$ cat src/rtl/mux2_rr_arbiter.sv
// Two-master round-robin arbiter driving the 2:1 datapath mux select and a
// one-deep registered output stage, with a per-grant burst limit.
module mux2_rr_arbiter #(
    parameter int WIDTH     = 32,
    parameter int MAX_BURST = 8
) (
    input  logic             clk,
    input  logic             rst_n,
    input  logic             req0_valid,
    input  logic [WIDTH-1:0] req0_data,
    output logic             req0_ready,
    input  logic             req1_valid,
    input  logic [WIDTH-1:0] req1_data,
    output logic             req1_ready,
    output logic             mux_sel,
    output logic             out_valid,
    output logic [WIDTH-1:0] out_data,
    output logic             out_src,
    input  logic             out_ready
);

    // state  | meaning
    // IDLE   | no grant, both readies low
    // GRANT0 | master 0 owns the datapath
    // GRANT1 | master 1 owns the datapath
    localparam logic [1:0] ST_IDLE   = 2'd0;
    localparam logic [1:0] ST_GRANT0 = 2'd1;
    localparam logic [1:0] ST_GRANT1 = 2'd2;

    localparam int            CW      = $clog2(MAX_BURST + 1);
    localparam logic [CW-1:0] MAX_CNT = CW'(MAX_BURST);

    logic [1:0]       state_q, state_d;
    logic             last_q, last_d;
    logic [CW-1:0]    beat_cnt_q, beat_cnt_d, beat_cnt_inc;
    logic             out_valid_q, out_valid_d;
    logic [WIDTH-1:0] out_data_q, out_data_d;
    logic             out_src_q, out_src_d;
    logic             slot_free, fire0, fire1, fire;

    assign slot_free  = !out_valid_q || out_ready;
    assign req0_ready = (state_q == ST_GRANT0) && slot_free;
    assign req1_ready = (state_q == ST_GRANT1) && slot_free;
    assign fire0      = req0_valid && req0_ready;
    assign fire1      = req1_valid && req1_ready;
    assign fire       = fire0 || fire1;
    assign mux_sel    = (state_q == ST_GRANT1);

    // Saturates so a lone master never wraps and loses its switch point
    assign beat_cnt_inc = (fire && beat_cnt_q != MAX_CNT) ? beat_cnt_q + CW'(1) : beat_cnt_q;

    always_comb begin
        out_valid_d = out_valid_q;
        out_data_d  = out_data_q;
        out_src_d   = out_src_q;
        if (fire) begin
            out_data_d  = mux_sel ? req1_data : req0_data;
            out_src_d   = mux_sel;
            out_valid_d = 1'b1;
        end else if (out_ready) begin
            out_valid_d = 1'b0;
        end
    end

    always_comb begin
        state_d    = state_q;
        last_d     = last_q;
        beat_cnt_d = beat_cnt_inc;
        case (state_q)
            ST_IDLE: begin
                beat_cnt_d = '0;
                if (req0_valid && req1_valid) begin
                    state_d = last_q ? ST_GRANT0 : ST_GRANT1;
                    last_d  = !last_q;
                end else if (req0_valid) begin
                    state_d = ST_GRANT0;
                    last_d  = 1'b0;
                end else if (req1_valid) begin
                    state_d = ST_GRANT1;
                    last_d  = 1'b1;
                end
            end
            ST_GRANT0: begin
                if (req1_valid && (!req0_valid || beat_cnt_inc == MAX_CNT)) begin
                    state_d    = ST_GRANT1;
                    last_d     = 1'b1;
                    beat_cnt_d = '0;
                end else if (!req0_valid) begin
                    state_d    = ST_IDLE;
                    beat_cnt_d = '0;
                end
            end
            ST_GRANT1: begin
                if (req0_valid && (!req1_valid || beat_cnt_inc == MAX_CNT)) begin
                    state_d    = ST_GRANT0;
                    last_d     = 1'b0;
                    beat_cnt_d = '0;
                end else if (!req1_valid) begin
                    state_d    = ST_IDLE;
                    beat_cnt_d = '0;
                end
            end
            default: begin
                state_d    = ST_IDLE;
                beat_cnt_d = '0;
            end
        endcase
    end

    always_ff @(posedge clk) begin
        if (!rst_n) begin
            state_q     <= ST_IDLE;
            last_q      <= 1'b1;
            beat_cnt_q  <= '0;
            out_valid_q <= 1'b0;
            out_data_q  <= '0;
            out_src_q   <= 1'b0;
        end else begin
            state_q     <= state_d;
            last_q      <= last_d;
            beat_cnt_q  <= beat_cnt_d;
            out_valid_q <= out_valid_d;
            out_data_q  <= out_data_d;
            out_src_q   <= out_src_d;
        end
    end

    assign out_valid = out_valid_q;
    assign out_data  = out_data_q;
    assign out_src   = out_src_q;

endmodule
$ cat config.mk
export PLATFORM = ihp-sg13g2
export DESIGN_NAME = mux2_rr_arbiter
export DESIGN_NICKNAME = d
export VERILOG_FILES = /design/src/rtl/mux2_rr_arbiter.sv
export SDC_FILE = /design/constraint.sdc
export NUM_CORES = 1
export LEC_CHECK = 0
export ABC_CLOCK_PERIOD_IN_PS = 1000
export BUFFER_PORTS_ARGS = -buffer_cell sg13g2_buf_2
export CAP_MARGIN = 10
export CORE_AREA = 20 20 130 133
export CTS_CLUSTER_DIAMETER = 100
export DETAILED_ROUTE_END_ITERATION = 16
export DIE_AREA = 0 0 150 153
export HOLD_SLACK_MARGIN = 0.02
export PLACE_DENSITY_LB_ADDON = 0.15
export SLEW_MARGIN = 10
export SYNTH_ARGS = -nofsm -noshare
export SYNTH_HDL_FRONTEND = slang
export SYNTH_SLANG_ARGS = --single-unit
$ cat constraint.sdc
create_clock -name clk -period 1 [get_ports clk]
set_input_delay 0.05 -clock clk [delete_from_list [all_inputs] [get_ports clk]]
set_output_delay 0.05 -clock clk [all_outputs]
set_load 0.1 [all_outputs]
Word level (Yosys, flattened, before mapping) --
Index checks and enable logic that the tools add are counted.
Storage, ports and cells: register bits after elaboration 41, output and inout bits 37, logic and storage cells 61
Cells by class: add/sub/neg operators 1, eq/ne operators 9, mux-type cells 24, reduce and logical (&&, ||, !) cells 21
Operator list (count):
- 2-to-1 mux 32 bit | 1
- 2-to-1 mux 4 bit | 5
- 2-to-1 mux 2 bit | 8
- logical AND 1 bit | 8
- inequality test 4 bit (second input constant) | 2
- case mux 4 bit (2 select lines) | 1
- 2-to-1 mux 1 bit | 7
- inequality test 3 x 2 -> 1 bit (second input constant) | 2
- case mux 2 bit (3 select lines) | 1
- adder 4 x 1 -> 4 bit (second input constant) | 1
- == test 4 bit (second input constant) | 1
- zero test 1 bit | 4
- logical OR 1 bit | 4
- inequality test 2 x 1 -> 1 bit (second input constant) | 2
- AND reduction 4 bit | 1
- case mux 1 bit (3 select lines) | 1
- AND reduction 3 bit | 1
- nonzero test 3 bit | 1
- == test 2 x 1 -> 1 bit (second input constant) | 1
- == test 2 bit (second input constant) | 1
- zero test 2 bit | 1
- nonzero test 2 bit | 1

Depth between registers and ports, before layout --
Gate-level depths: netlist of run 1.
depth in word-level cells 12, mapped depth 9, mapped depth without buffers 6

Worst setup path before layout of run 1 --
No wires, ideal clock.
path kind reg-to-reg, start register out_valid_q (netlist: out_valid), end register state_q[0], arrival time 1161 ps, path slack -299 ps, stages on the path, launching flop included 6, path buffers 0, clock period less this slack 1299 ps, path through dfrbpq_1 nor2b_1 nor4_2 a21oi_2 o21ai_1 a221oi_1
On the way: longest elaborated chain between the ends 12
Ends and longest elaborated chain:
- start: declaration | line 36 | logic out_valid_q, out_valid_d;
- start signal: assignment | line 122 | out_valid_q <= out_valid_d;
- zero test 1 bit * | line 41 | assign slot_free = !out_valid_q || out_ready;
- logical OR 1 bit * | line 41
- logical AND 1 bit, on equally long branches | line 42, 43
- logical AND 1 bit, on equally long branches | line 44, 45
- logical OR 1 bit * | line 46 | assign fire = fire0 || fire1;
- logical AND 1 bit * | line 50 | assign beat_cnt_inc = (fire && beat_cnt_q != MAX_CNT) ? beat_cnt_q + CW'(1) : beat_cnt_q;
- 2-to-1 mux 4 bit * | line 50
- == test 4 bit * | line 84, 94
- logical OR 1 bit, on equally long branches | line 94, 84
- logical AND 1 bit, on equally long branches | line 94, 84
- inequality test 3 x 2 -> 1 bit (no line) (tied with other cells)
- AND reduction 3 bit (no line) or case mux 2 bit (3 select lines) (tied branches)
- end signal: assignment | line 119 | state_q <= state_d;
- end: declaration | line 33 | logic [1:0] state_q, state_d;
Mark *: on every way between the ends. The rest lies on a longest branch, timed or not. A chain may end at the register's enable or synchronous reset.

Worst setup path after layout of run 1 --
start register state_q[0], end register out_data_q[4] (netlist: out_data[4])
On the way: longest elaborated chain between the ends 4
Ends and longest elaborated chain:
- == test 2 x 1 -> 1 bit or == test 2 bit (tied branches) | line 42, 43, 47
- logical AND 1 bit, on equally long branches | line 42, 43
- logical AND 1 bit, on equally long branches | line 44, 45
- logical OR 1 bit | line 46
- end signal: assignment | line 123 | out_data_q <= out_data_d;
- end: declaration | line 37 | logic [WIDTH-1:0] out_data_q, out_data_d;
Several ways; a longest one is shown, not always the timed one.

==> results of run 1 <==
per-layer routing:
layer / vias up / track usage [%] / wire length [um]
Metal3: 10 / 9.52 / 4310
Metal1: 1361 / - / -
Metal2: 1000 / 15.7 / 5970
Metal5: - / 0 / 0
Metal4: 0 / 0 / 47
report_power, final:
group / switching (mW) / internal, mW
Combinational: 0.727 / 0.396
Sequential: 0.0450 / 2.37
Clock: 0.392 / 0.351
Total: 1.16 / 3.12
area by class of cell:
| cell class | instances | area, um^2 |
|---|---|---|
| Fill cell | 738 | 5740 |
| Sequential cell | 41 | 2020 |
| Multi-Input combinational cell | 215 | 1870 |
| Timing Repair Buffer | 178 | 1840 |
| Tie cell | 41 | 298 |
| Clock buffer | 9 | 131 |
| Inverter | 9 | 56.2 |
| Clock inverter | 7 | 38.1 |
registers in the layout, summed over array words and instances, names as in the netlist:
| name | cells |
|---|---|
| out_data | 32 |
| beat_cnt_q | 4 |
| state_q | 2 |
| last_q | 1 |
| out_src | 1 |
| out_valid | 1 |
kinds of logic (layout without fill, tap and decap cells):
logic type,Yosys count,in the layout
AO/OA/AOI/OAI,52,52
other,1,41
AND/OR/NAND/NOR,161,161
buffers and inverters,28,203
flip-flops,41,41
XOR/XNOR,2,2
cell usage in the layout, fill, tap and decap left out:
cell type      instances
buf_2                118
nand2_1               68
tiehi                 41
buf_1                 41
o21ai_1               40
nor2_1                36
dfrbpq_1              36
nand3_1               34
inv_1                 14
buf_4                 13
buf_8                 11
nand2_2                5
dfrbpq_2               5
a221oi_1               4
a21oi_1                4
nand2b_1               3
nor2b_2                3
nand3b_1               3
nor3_1                 3
buf_16                 3
nor2_2                 2
a21oi_2                2
nor4_2                 2
a21o_1                 2
inv_4                  1
nor4_1                 1
inv_2                  1
or2_1                  1
xnor2_1                1
xor2_1                 1
dlygate4sd3_1          1
critical path, cell delays in order, from the launching register on:
cell      delay [ns]
dfrbpq_2        0.20
nand3b_1        0.15
a21oi_2         0.14
buf_2           0.11
buf_8           0.08
buf_16          0.07
nand3_1         0.09
o21ai_1         0.06
nor2_1          0.04
worst paths after layout:
kind,from,endpoint
setup / recovery,state_q[0],out_data[4]
hold / removal,req1_data[29],out_data[29]
setup reg to reg,state_q[0],out_data[4]
hold reg to reg,out_src,out_src
per-stage QoR:
| stage | area, um^2 | hold WS (ns) | setup TNS, ns |
|---|---|---|---|
| floorplan | 4530 | 0.132 | -1.92 |
| detailed placement | 5720 | 0.239 | -3.01 |
| CTS | 6170 | 0.0724 | -0.316 |
| global placement | 5720 | 0.240 | -1.82 |
| finish | 6250 | 0.0856 | -1.11 |
| global route | 6250 | 0.0665 | -4.12 |
repair_timing:
item                                    in CTS  in global routing
hold buffers                                 1                  0
endpoints found under the setup margin      40                 43
setup buffers                               12                  5
hold endpoints to repair                     2                  0
pin swaps                                    7                  7
gates resized for setup                     24                 10
==> results.py, run 1 <==
metrics = {
    "outcome": {
        "outcome": "finished, violations left",
        "violations": "setup timing",
    },
    "die": {
        "core_area_um2": 12000,
        "num_rows": 29,
        "start_util_pct": 34.3,
        "die_area_um2": 23000,
        "n_tap_cell": 0,
        "die_y_um": 153,
        "num_io_pins": 106,
        "die_x_um": 150,
    },
    "sta": {
        "fin_crit_sh_pct": 106,
        "setup_slack_ns": -0.0598,
        "drv_slew": 0,
        "finalCriticalPeriod_ns": 1.06,
        "slew_headroom_pct": 90.9,
        "rsz0062_at_grt": "yes",
        "tightest_slew_ns": 0.229,
        "finalHoldViolCount": 0,
        "fmaxAchievable_mhz": 944,
        "setup_viol": 35,
        "finClkSkew_ns": 0.00495,
        "drv_fanout": 0,
    },
    "logic_synthesis": {
        "synth-seq-cells": 41,
        "synth_area_leaders": "dfrbpq_1 (49%), nand2_1 (13%), o21ai_1 (8.8%)",
        "synth-xor-area-share_pct": 0.705,
        "synth-main-ff-cell": "dfrbpq_1",
        "synth.area.mux_share_pct": 0,
        "yosysTopAreaCell": "dfrbpq_1",
        "netlist_area_um2": 4120,
        "avgSynthCellArea_um2": 14.4,
        "synth_common_cells": "nand2_1 (72), dfrbpq_1 (41), o21ai_1 (40)",
        "synth_compound_area_share_pct": 12.4,
        "synthCells": 285,
        "yosysMostFrequentCell": "nand2_1",
        "yosysWarnings": 1,
        "synth_comb_area_leader": "simple AND/OR/NAND/NOR gates",
        "yosysUniqueCellTypes": 25,
        "synth-simple-area-share_pct": 31.3,
        "ys_seq_area_share_pct": 48.8,
        "synth.top_cell.area_share_pct": 48.8,
    },
    "placed_design": {
        "port_buffers": 105,
        "hpwl_um": 8320,
        "dpl_worst_slack_ns": -0.122,
        "gp_congestion": 0.549,
        "placedCellCount": 466,
    },
    "power_and_ir_drop": {
        "p_total_mw": 4.29,
        "leakagePower_nw": 392,
        "p_per_area_nw_per_um2": 686,
        "ir_drop_mv": 9.38,
    },
    "grt": {
        "grt_max_degree": 9,
        "grt_pass1_vias": 2505,
        "grt_usage_pct": 6.14,
        "grt_pass1_wl_um": 15700,
        "antenna_found_initial": 0,
        "grt-ovfl-total": 0,
    },
    "worst_setup_path": {
        "path_class": "flop to flop",
        "cp-start-kind": "flop",
        "required_ns": 1.11,
        "crit_fanout": 8,
        "critPathArrivalTime_ns": 1.17,
        "reg2regPathDepth": 8,
        "crit_path_end_kind": "flop",
        "reg2reg_slack_ns": -0.06,
    },
    "drt": {
        "vias_per_cell": 4.74,
        "vias": 2371,
        "drc": 0,
        "wl_um": 10300,
        "initialDrtViolationCount": 102,
        "wire_per_inst_um": 20.7,
        "dr.pass1.iters": 4,
        "antenna_left": 0,
    },
    "cts": {
        "cts_buffers": 9,
        "ctsRootBufferMaster": "buf_4",
        "clk_latency_ns": 0.23,
        "htreeDepth": 3,
        "cts_sinks": 41,
        "cts_tree": "built",
        "cts.clk_slew.worst_paths_ns": 0.05,
        "clockBufferDepth": 2,
    },
    "cells_and_area": {
        "nets": 564,
        "final_core_util_pct": 52.1,
        "area_delta_synth_final_pct": 51.9,
        "finalNonFillerCells": 500,
        "layout-drive-gt1-share_pct": 33.2,
        "n_antenna_cell": 0,
    },
    "min_path": {
        "min_path_cells": 5,
        "min_path_type": "primary input to flop",
    },
    "job": {
        "maxCapViolCount": 0,
    },
}
Power figures use the tool's default switching activity.
==> run 2, diff against run 1 <==
--- a/config.mk
+++ b/config.mk
@@ -8,10 +8,10 @@
 export ABC_CLOCK_PERIOD_IN_PS = 1000
 export BUFFER_PORTS_ARGS = -buffer_cell sg13g2_buf_2
 export CAP_MARGIN = 10
-export CORE_AREA = 20 20 130 133
-export CTS_CLUSTER_DIAMETER = 100
+export CORE_AREA = 20 20 147 118
+export CTS_CLUSTER_DIAMETER = 150
 export DETAILED_ROUTE_END_ITERATION = 16
-export DIE_AREA = 0 0 150 153
+export DIE_AREA = 0 0 167 138
 export HOLD_SLACK_MARGIN = 0.02
 export PLACE_DENSITY_LB_ADDON = 0.15
 export SLEW_MARGIN = 10
==> results.py, run 2 (synthesized netlist as in run 1, its figures left out) <==
metrics = {
    "placed_design": {
        "dpl_worst_slack_ns": -0.292,
        "gp_congestion": 0.540,
        "port_buffers": 105,
        "dpl_cell_area_um2": 5800,
        "hpwl_um": 8580,
    },
    "drt": {
        "vias_per_cell": 4.75,
        "vias": 2385,
        "drc": 0,
        "wl_um": 10900,
        "initialDrtViolationCount": 100,
        "dr.pass1.iters": 4,
        "wire_per_inst_um": 21.7,
        "antenna_left": 0,
    },
    "worst_setup_path": {
        "reg2regPathDepth": 8,
        "crit_path_end_kind": "flop",
        "crit_fanout": 4,
        "critPathArrivalTime_ns": 1.17,
        "reg2reg_slack_ns": -0.06,
        "path_class": "flop to flop",
        "required_ns": 1.11,
        "worstReg2RegEnd": "out_data[3]",
        "worstReg2RegStart": "state_q[1]",
        "cp-start-kind": "flop",
    },
    "outcome": {
        "outcome": "finished, violations left",
        "violations": "setup timing",
    },
    "grt": {
        "grt-ovfl-total": 0,
        "grt_pass1_vias": 2560,
        "grt_usage_pct": 6.18,
        "grt_max_degree": 9,
        "antenna_found_initial": 0,
        "grt_pass1_wl_um": 16200,
    },
    "sta": {
        "slew_headroom_pct": 90.8,
        "fin_crit_sh_pct": 106,
        "finClkSkew_ns": 0.00943,
        "rsz0062_at_grt": "yes",
        "setup_slack_ns": -0.0602,
        "finalCriticalPeriod_ns": 1.06,
        "hold-worst-slack_ns": 0.0402,
        "drv_fanout": 0,
        "setup_viol": 33,
        "fmaxAchievable_mhz": 943,
        "drv_slew": 0,
        "finalHoldViolCount": 0,
        "tightest_slew_ns": 0.232,
    },
    "die": {
        "die_y_um": 138,
        "start_util_pct": 34.4,
        "die_area_um2": 23000,
        "die_x_um": 167,
        "n_tap_cell": 0,
        "num_io_pins": 106,
        "core_area_um2": 12000,
        "num_rows": 25,
    },
    "cells_and_area": {
        "multi_input_area_um2": 1890,
        "nets": 566,
        "n_antenna_cell": 0,
        "layout_commonest_cell": "buf_2",
        "fill_cells": 726,
        "largest_reg_flops": 32,
        "fin_area_um2": 6620,
        "final_core_util_pct": 55.3,
        "layout-drive-gt1-share_pct": 35.1,
        "area_delta_synth_final_pct": 60.7,
        "final_cell_mix": "buf_2 (113), nand2_1 (63), tiehi (41)",
        "seqCellArea_um2": 2020,
    },
    "cts": {
        "htreeDepth": 3,
        "clk_latency_ns": 0.24,
        "cts.clk_slew.worst_paths_ns": 0.05,
        "cts_tree": "built",
        "cts_buffers": 9,
        "cts_sinks": 41,
        "clockBufferDepth": 2,
        "ctsRootBufferMaster": "buf_4",
    },
    "power_and_ir_drop": {
        "switching_share_pct": 27.3,
        "internal_power_mw": 3.21,
        "leakagePower_nw": 375,
        "p_comb_share_pct": 27.9,
        "power_switching_mw": 1.21,
        "p_per_area_nw_per_um2": 667,
        "ir_drop_mv": 17.1,
        "p_total_mw": 4.41,
        "seqPwrFrac_pct": 54.8,
        "clockPowerShare_pct": 17.4,
    },
    "min_path": {
        "min_path_type": "primary input to flop",
        "hold_start": "rst_n",
        "min_path_cells": 3,
        "hold_path_end": "state_q[0]",
    },
    "job": {
        "maxCapViolCount": 0,
    },
}
## run 2: cell types whose count changed in the layout (fill, tap and decap cells not counted), sizes merged
cell	previous run	this run
buf	186	188
## run 2: cell type report
class,count,area share [%]
repair buffers,180,32.7
flip-flops and latches,41,30.5
multi-input cells,215,28.6
tie cells,41,4.50
clock buffers,9,1.97
inverters,9,1.18
clock inverters,7,0.576
## run 2: through the flow
step	cells	setup TNS [ns]
6_report	502	-1.04
5_1_grt	502	-3.86
4_1_cts	492	-2.35
3_5_place_dp	467	-3.32
3_3_place_gp	465	-0.902
2_1_floorplan	325	-1.92
## run 2: timing repair
| action | CTS | global route |
|---|---|---|
| resized for setup | 38 | 29 |
| pin swaps | 8 | 12 |
| endpoints found under the hold margin | 2 | 0 |
| hold buffers | 1 | 0 |
| setup buffers | 9 | 13 |
| endpoints found under the setup margin | 42 | 43 |
| cloned | 0 | 0 |
## run 2: power groups by stage
stage                     registers, mW  logic [mW]  clock network [mW]
after global routing               2.42        1.31               0.862
after CTS                          2.42        1.17               0.791
after detailed placement           2.44        1.06                   0
after floorplan                    2.82       0.370                   0
after global placement             2.44        1.06                   0
final                              2.42        1.23               0.766
## run 2: worst max path at each step
stage               endpoint  cells past startpoint       start  slack [ns]
6_report         out_data[3]                      8  state_q[1]       -0.06
5_1_grt           state_q[1]                      7  state_q[1]       -0.14
4_1_cts        beat_cnt_q[2]                      7  state_q[0]       -0.10
3_5_place_dp     out_data[1]                      8  state_q[0]       -0.29
3_3_place_gp    out_data[26]                      7  state_q[1]       -0.07
2_1_floorplan   out_data[12]                      7   out_valid       -0.09
## run 2: layer usage
layer   global-route usage (%)  vias to the layer above  routed length (um)
Metal1                       -                     1368                   -
Metal2                    14.1                     1007                5760
Metal3                    11.0                       10                5120
Metal4                       0                        0                  34
Metal5                       0                        -                   0
## run 2: worst max-delay path, stage by stage (launching register included)
cell      delay (ns)
dfrbpq_2        0.20
nand3b_1        0.15
a21oi_2         0.12
buf_2           0.14
buf_8           0.10
buf_2           0.07
nand3_1         0.06
o21ai_1         0.05
nor2_1          0.05
==> run 3, diff against run 2 <==
--- a/config.mk
+++ b/config.mk
@@ -5,7 +5,7 @@
 export SDC_FILE = /design/constraint.sdc
 export NUM_CORES = 1
 export LEC_CHECK = 0
-export ABC_CLOCK_PERIOD_IN_PS = 1000
+export ABC_CLOCK_PERIOD_IN_PS = 1200
 export BUFFER_PORTS_ARGS = -buffer_cell sg13g2_buf_2
 export CAP_MARGIN = 10
 export CORE_AREA = 20 20 147 118
==> constraint.sdc (replaced) <==
create_clock -name clk -period 1.2 [get_ports clk]
set_input_delay 0.06 -clock clk [delete_from_list [all_inputs] [get_ports clk]]
set_output_delay 0.06 -clock clk [all_outputs]
set_load 0.1 [all_outputs]
==> results.py, run 3 (synthesized netlist as in run 1, its figures left out) <==
metrics = {
    "job": {
        "maxCapViolCount": 0,
    },
    "cts": {
        "ctsRootBufferMaster": "buf_4",
        "htreeDepth": 3,
        "cts_tree": "built",
        "clockBufferDepth": 2,
        "clk_latency_ns": 0.23,
        "cts_sinks": 41,
        "cts.clk_slew.worst_paths_ns": 0.04,
        "cts_buffers": 9,
    },
    "sta": {
        "tightest_slew_ns": 0.231,
        "fmaxAchievable_mhz": 882,
        "slew_headroom_pct": 90.8,
        "drv_slew": 0,
        "finalHoldViolCount": 0,
        "setup_slack_ns": 0.0666,
        "finalCriticalPeriod_ns": 1.13,
        "setup_tns_ns": 0,
        "drv_fanout": 0,
        "fin_crit_sh_pct": 94.5,
        "finClkSkew_ns": 0.00311,
        "setup_viol": 0,
    },
    "drt": {
        "wl_um": 9880,
        "dr.pass1.iters": 4,
        "antenna_left": 0,
        "wire_per_inst_um": 21.1,
        "vias": 2291,
        "initialDrtViolationCount": 100,
        "wirelength_metal2_um": 4770,
        "wl_metal4_um": 99,
        "dr_wl_metal3_um": 5010,
        "drc": 0,
        "vias_per_cell": 4.91,
    },
    "grt": {
        "grt-ovfl-total": 0,
        "grt_usage_pct": 5.86,
        "grt_max_degree": 9,
        "antenna_found_initial": 0,
        "grt_pass1_wl_um": 15400,
        "grt_pass1_vias": 2478,
    },
    "power_and_ir_drop": {
        "power_switching_uw": 942,
        "clockPowerShare_pct": 17.5,
        "p_comb_share_pct": 24.6,
        "ir_drop_mv": 6.41,
        "seqPwrFrac_pct": 57.9,
        "internal_power_mw": 2.54,
        "leakagePower_nw": 407,
        "p_per_area_nw_per_um2": 600,
        "switching_share_pct": 27.1,
    },
    "cells_and_area": {
        "finalNonFillerCells": 467,
        "nets": 531,
        "layout_commonest_cell": "buf_2",
        "final_cell_mix": "buf_2 (109), nand2_1 (72), tiehi (41)",
        "n_antenna_cell": 0,
        "largest_reg_flops": 32,
        "fill_cells": 765,
        "layout-drive-gt1-share_pct": 29.3,
        "area_delta_synth_final_pct": 40.8,
    },
    "die": {
        "die_x_um": 167,
        "die_area_um2": 23000,
        "num_io_pins": 106,
        "start_util_pct": 34.4,
        "die_y_um": 138,
        "core_area_um2": 12000,
        "n_tap_cell": 0,
        "num_rows": 25,
    },
    "worst_setup_path": {
        "critPathCapture": "state_q[1]",
        "worstReg2RegEnd": "state_q[1]",
        "path_class": "flop to flop",
        "required_ns": 1.28,
        "critPathArrivalTime_ns": 1.21,
        "reg2regPathDepth": 6,
        "cp-start-kind": "flop",
        "reg2reg_slack_ns": 0.07,
        "crit_fanout": 8,
        "crit_path_end_kind": "flop",
        "worstReg2RegStart": "state_q[1]",
        "crit_path_start": "state_q[1]",
    },
    "placed_design": {
        "port_buffers": 105,
        "dpl_worst_slack_ns": 0.0524,
        "placedCellCount": 446,
        "hpwl_um": 8350,
        "gp_congestion": 0.548,
    },
    "min_path": {
        "min_path_type": "primary input to flop",
    },
    "outcome": {
        "outcome": "finished, final reports clean",
    },
}
[run 3: critical path, stage by stage (launching register included)]
cell and delay (ns):
dfrbpq_1 0.21, nand3b_1 0.16, buf_1 0.12, nand2_2 0.07
a21oi_2 0.13, a21o_1 0.15, a221oi_1 0.16
[run 3: timing repair]
item / in CTS / in global routing
pin swaps: 0 / 2
gates resized for setup: 2 / 2
setup endpoints to repair: 1 / 31
hold buffers: 1 / 0
setup buffers: 1 / 3
hold endpoints to repair: 2 / 0
[run 3: worst min path at each step]
| stage | start | end | slack, ns | cells past startpoint |
|---|---|---|---|---|
| 3_3_place_gp | rst_n | beat_cnt_q[3] | 0.26 | 3 |
| 3_5_place_dp | rst_n | beat_cnt_q[3] | 0.26 | 3 |
| 6_report | req1_valid | state_q[0] | 0.04 | 2 |
| 5_1_grt | req1_valid | state_q[0] | 0.03 | 2 |
| 2_1_floorplan | req1_valid | state_q[0] | 0.14 | 1 |
| 4_1_cts | req1_valid | state_q[0] | 0.03 | 2 |
[run 3: cell type report]
class / instances / area (um^2) / area share [%]
clock inverter: 7 / 38.1 / 0.657
tie: 41 / 298 / 5.13
clock buffer: 9 / 131 / 2.25
timing repair buffer: 145 / 1430 / 24.7
multi-input combinational: 215 / 1830 / 31.6
sequential: 41 / 2010 / 34.7
inverter: 9 / 50.8 / 0.876
[run 3: per-layer routing]
metal | global-route usage, % | part of all wire [%] | up-vias
Metal5 | 0 | 0 | -
Metal4 | 0 | 1.0 | 0
Metal3 | 10.7 | 51 | 17
Metal2 | 13.0 | 48 | 977
Metal1 | - | - | 1297
[run 3: power groups by stage]
stage / Sequential, mW / Clock (mW) / Combinational (mW)
global placement: 2.04 / 0 / 0.840
detailed placement: 2.04 / 0 / 0.845
CTS: 2.01 / 0.641 / 0.856
floorplan: 2.35 / 0 / 0.277
global route: 2.02 / 0.689 / 0.915
finish: 2.02 / 0.610 / 0.855
[run 3: through the flow]
step                util, %  hold WS [ns]  instance area [um^2]  power, mW
floorplan                 -         0.142                  4410       2.63
global placement       46.4         0.263                  5550       2.88
detailed placement     46.4         0.255                  5550       2.88
CTS                    48.2        0.0254                  5770       3.51
global route           48.4        0.0285                  5800       3.63
finish                 48.4        0.0409                  5800       3.48
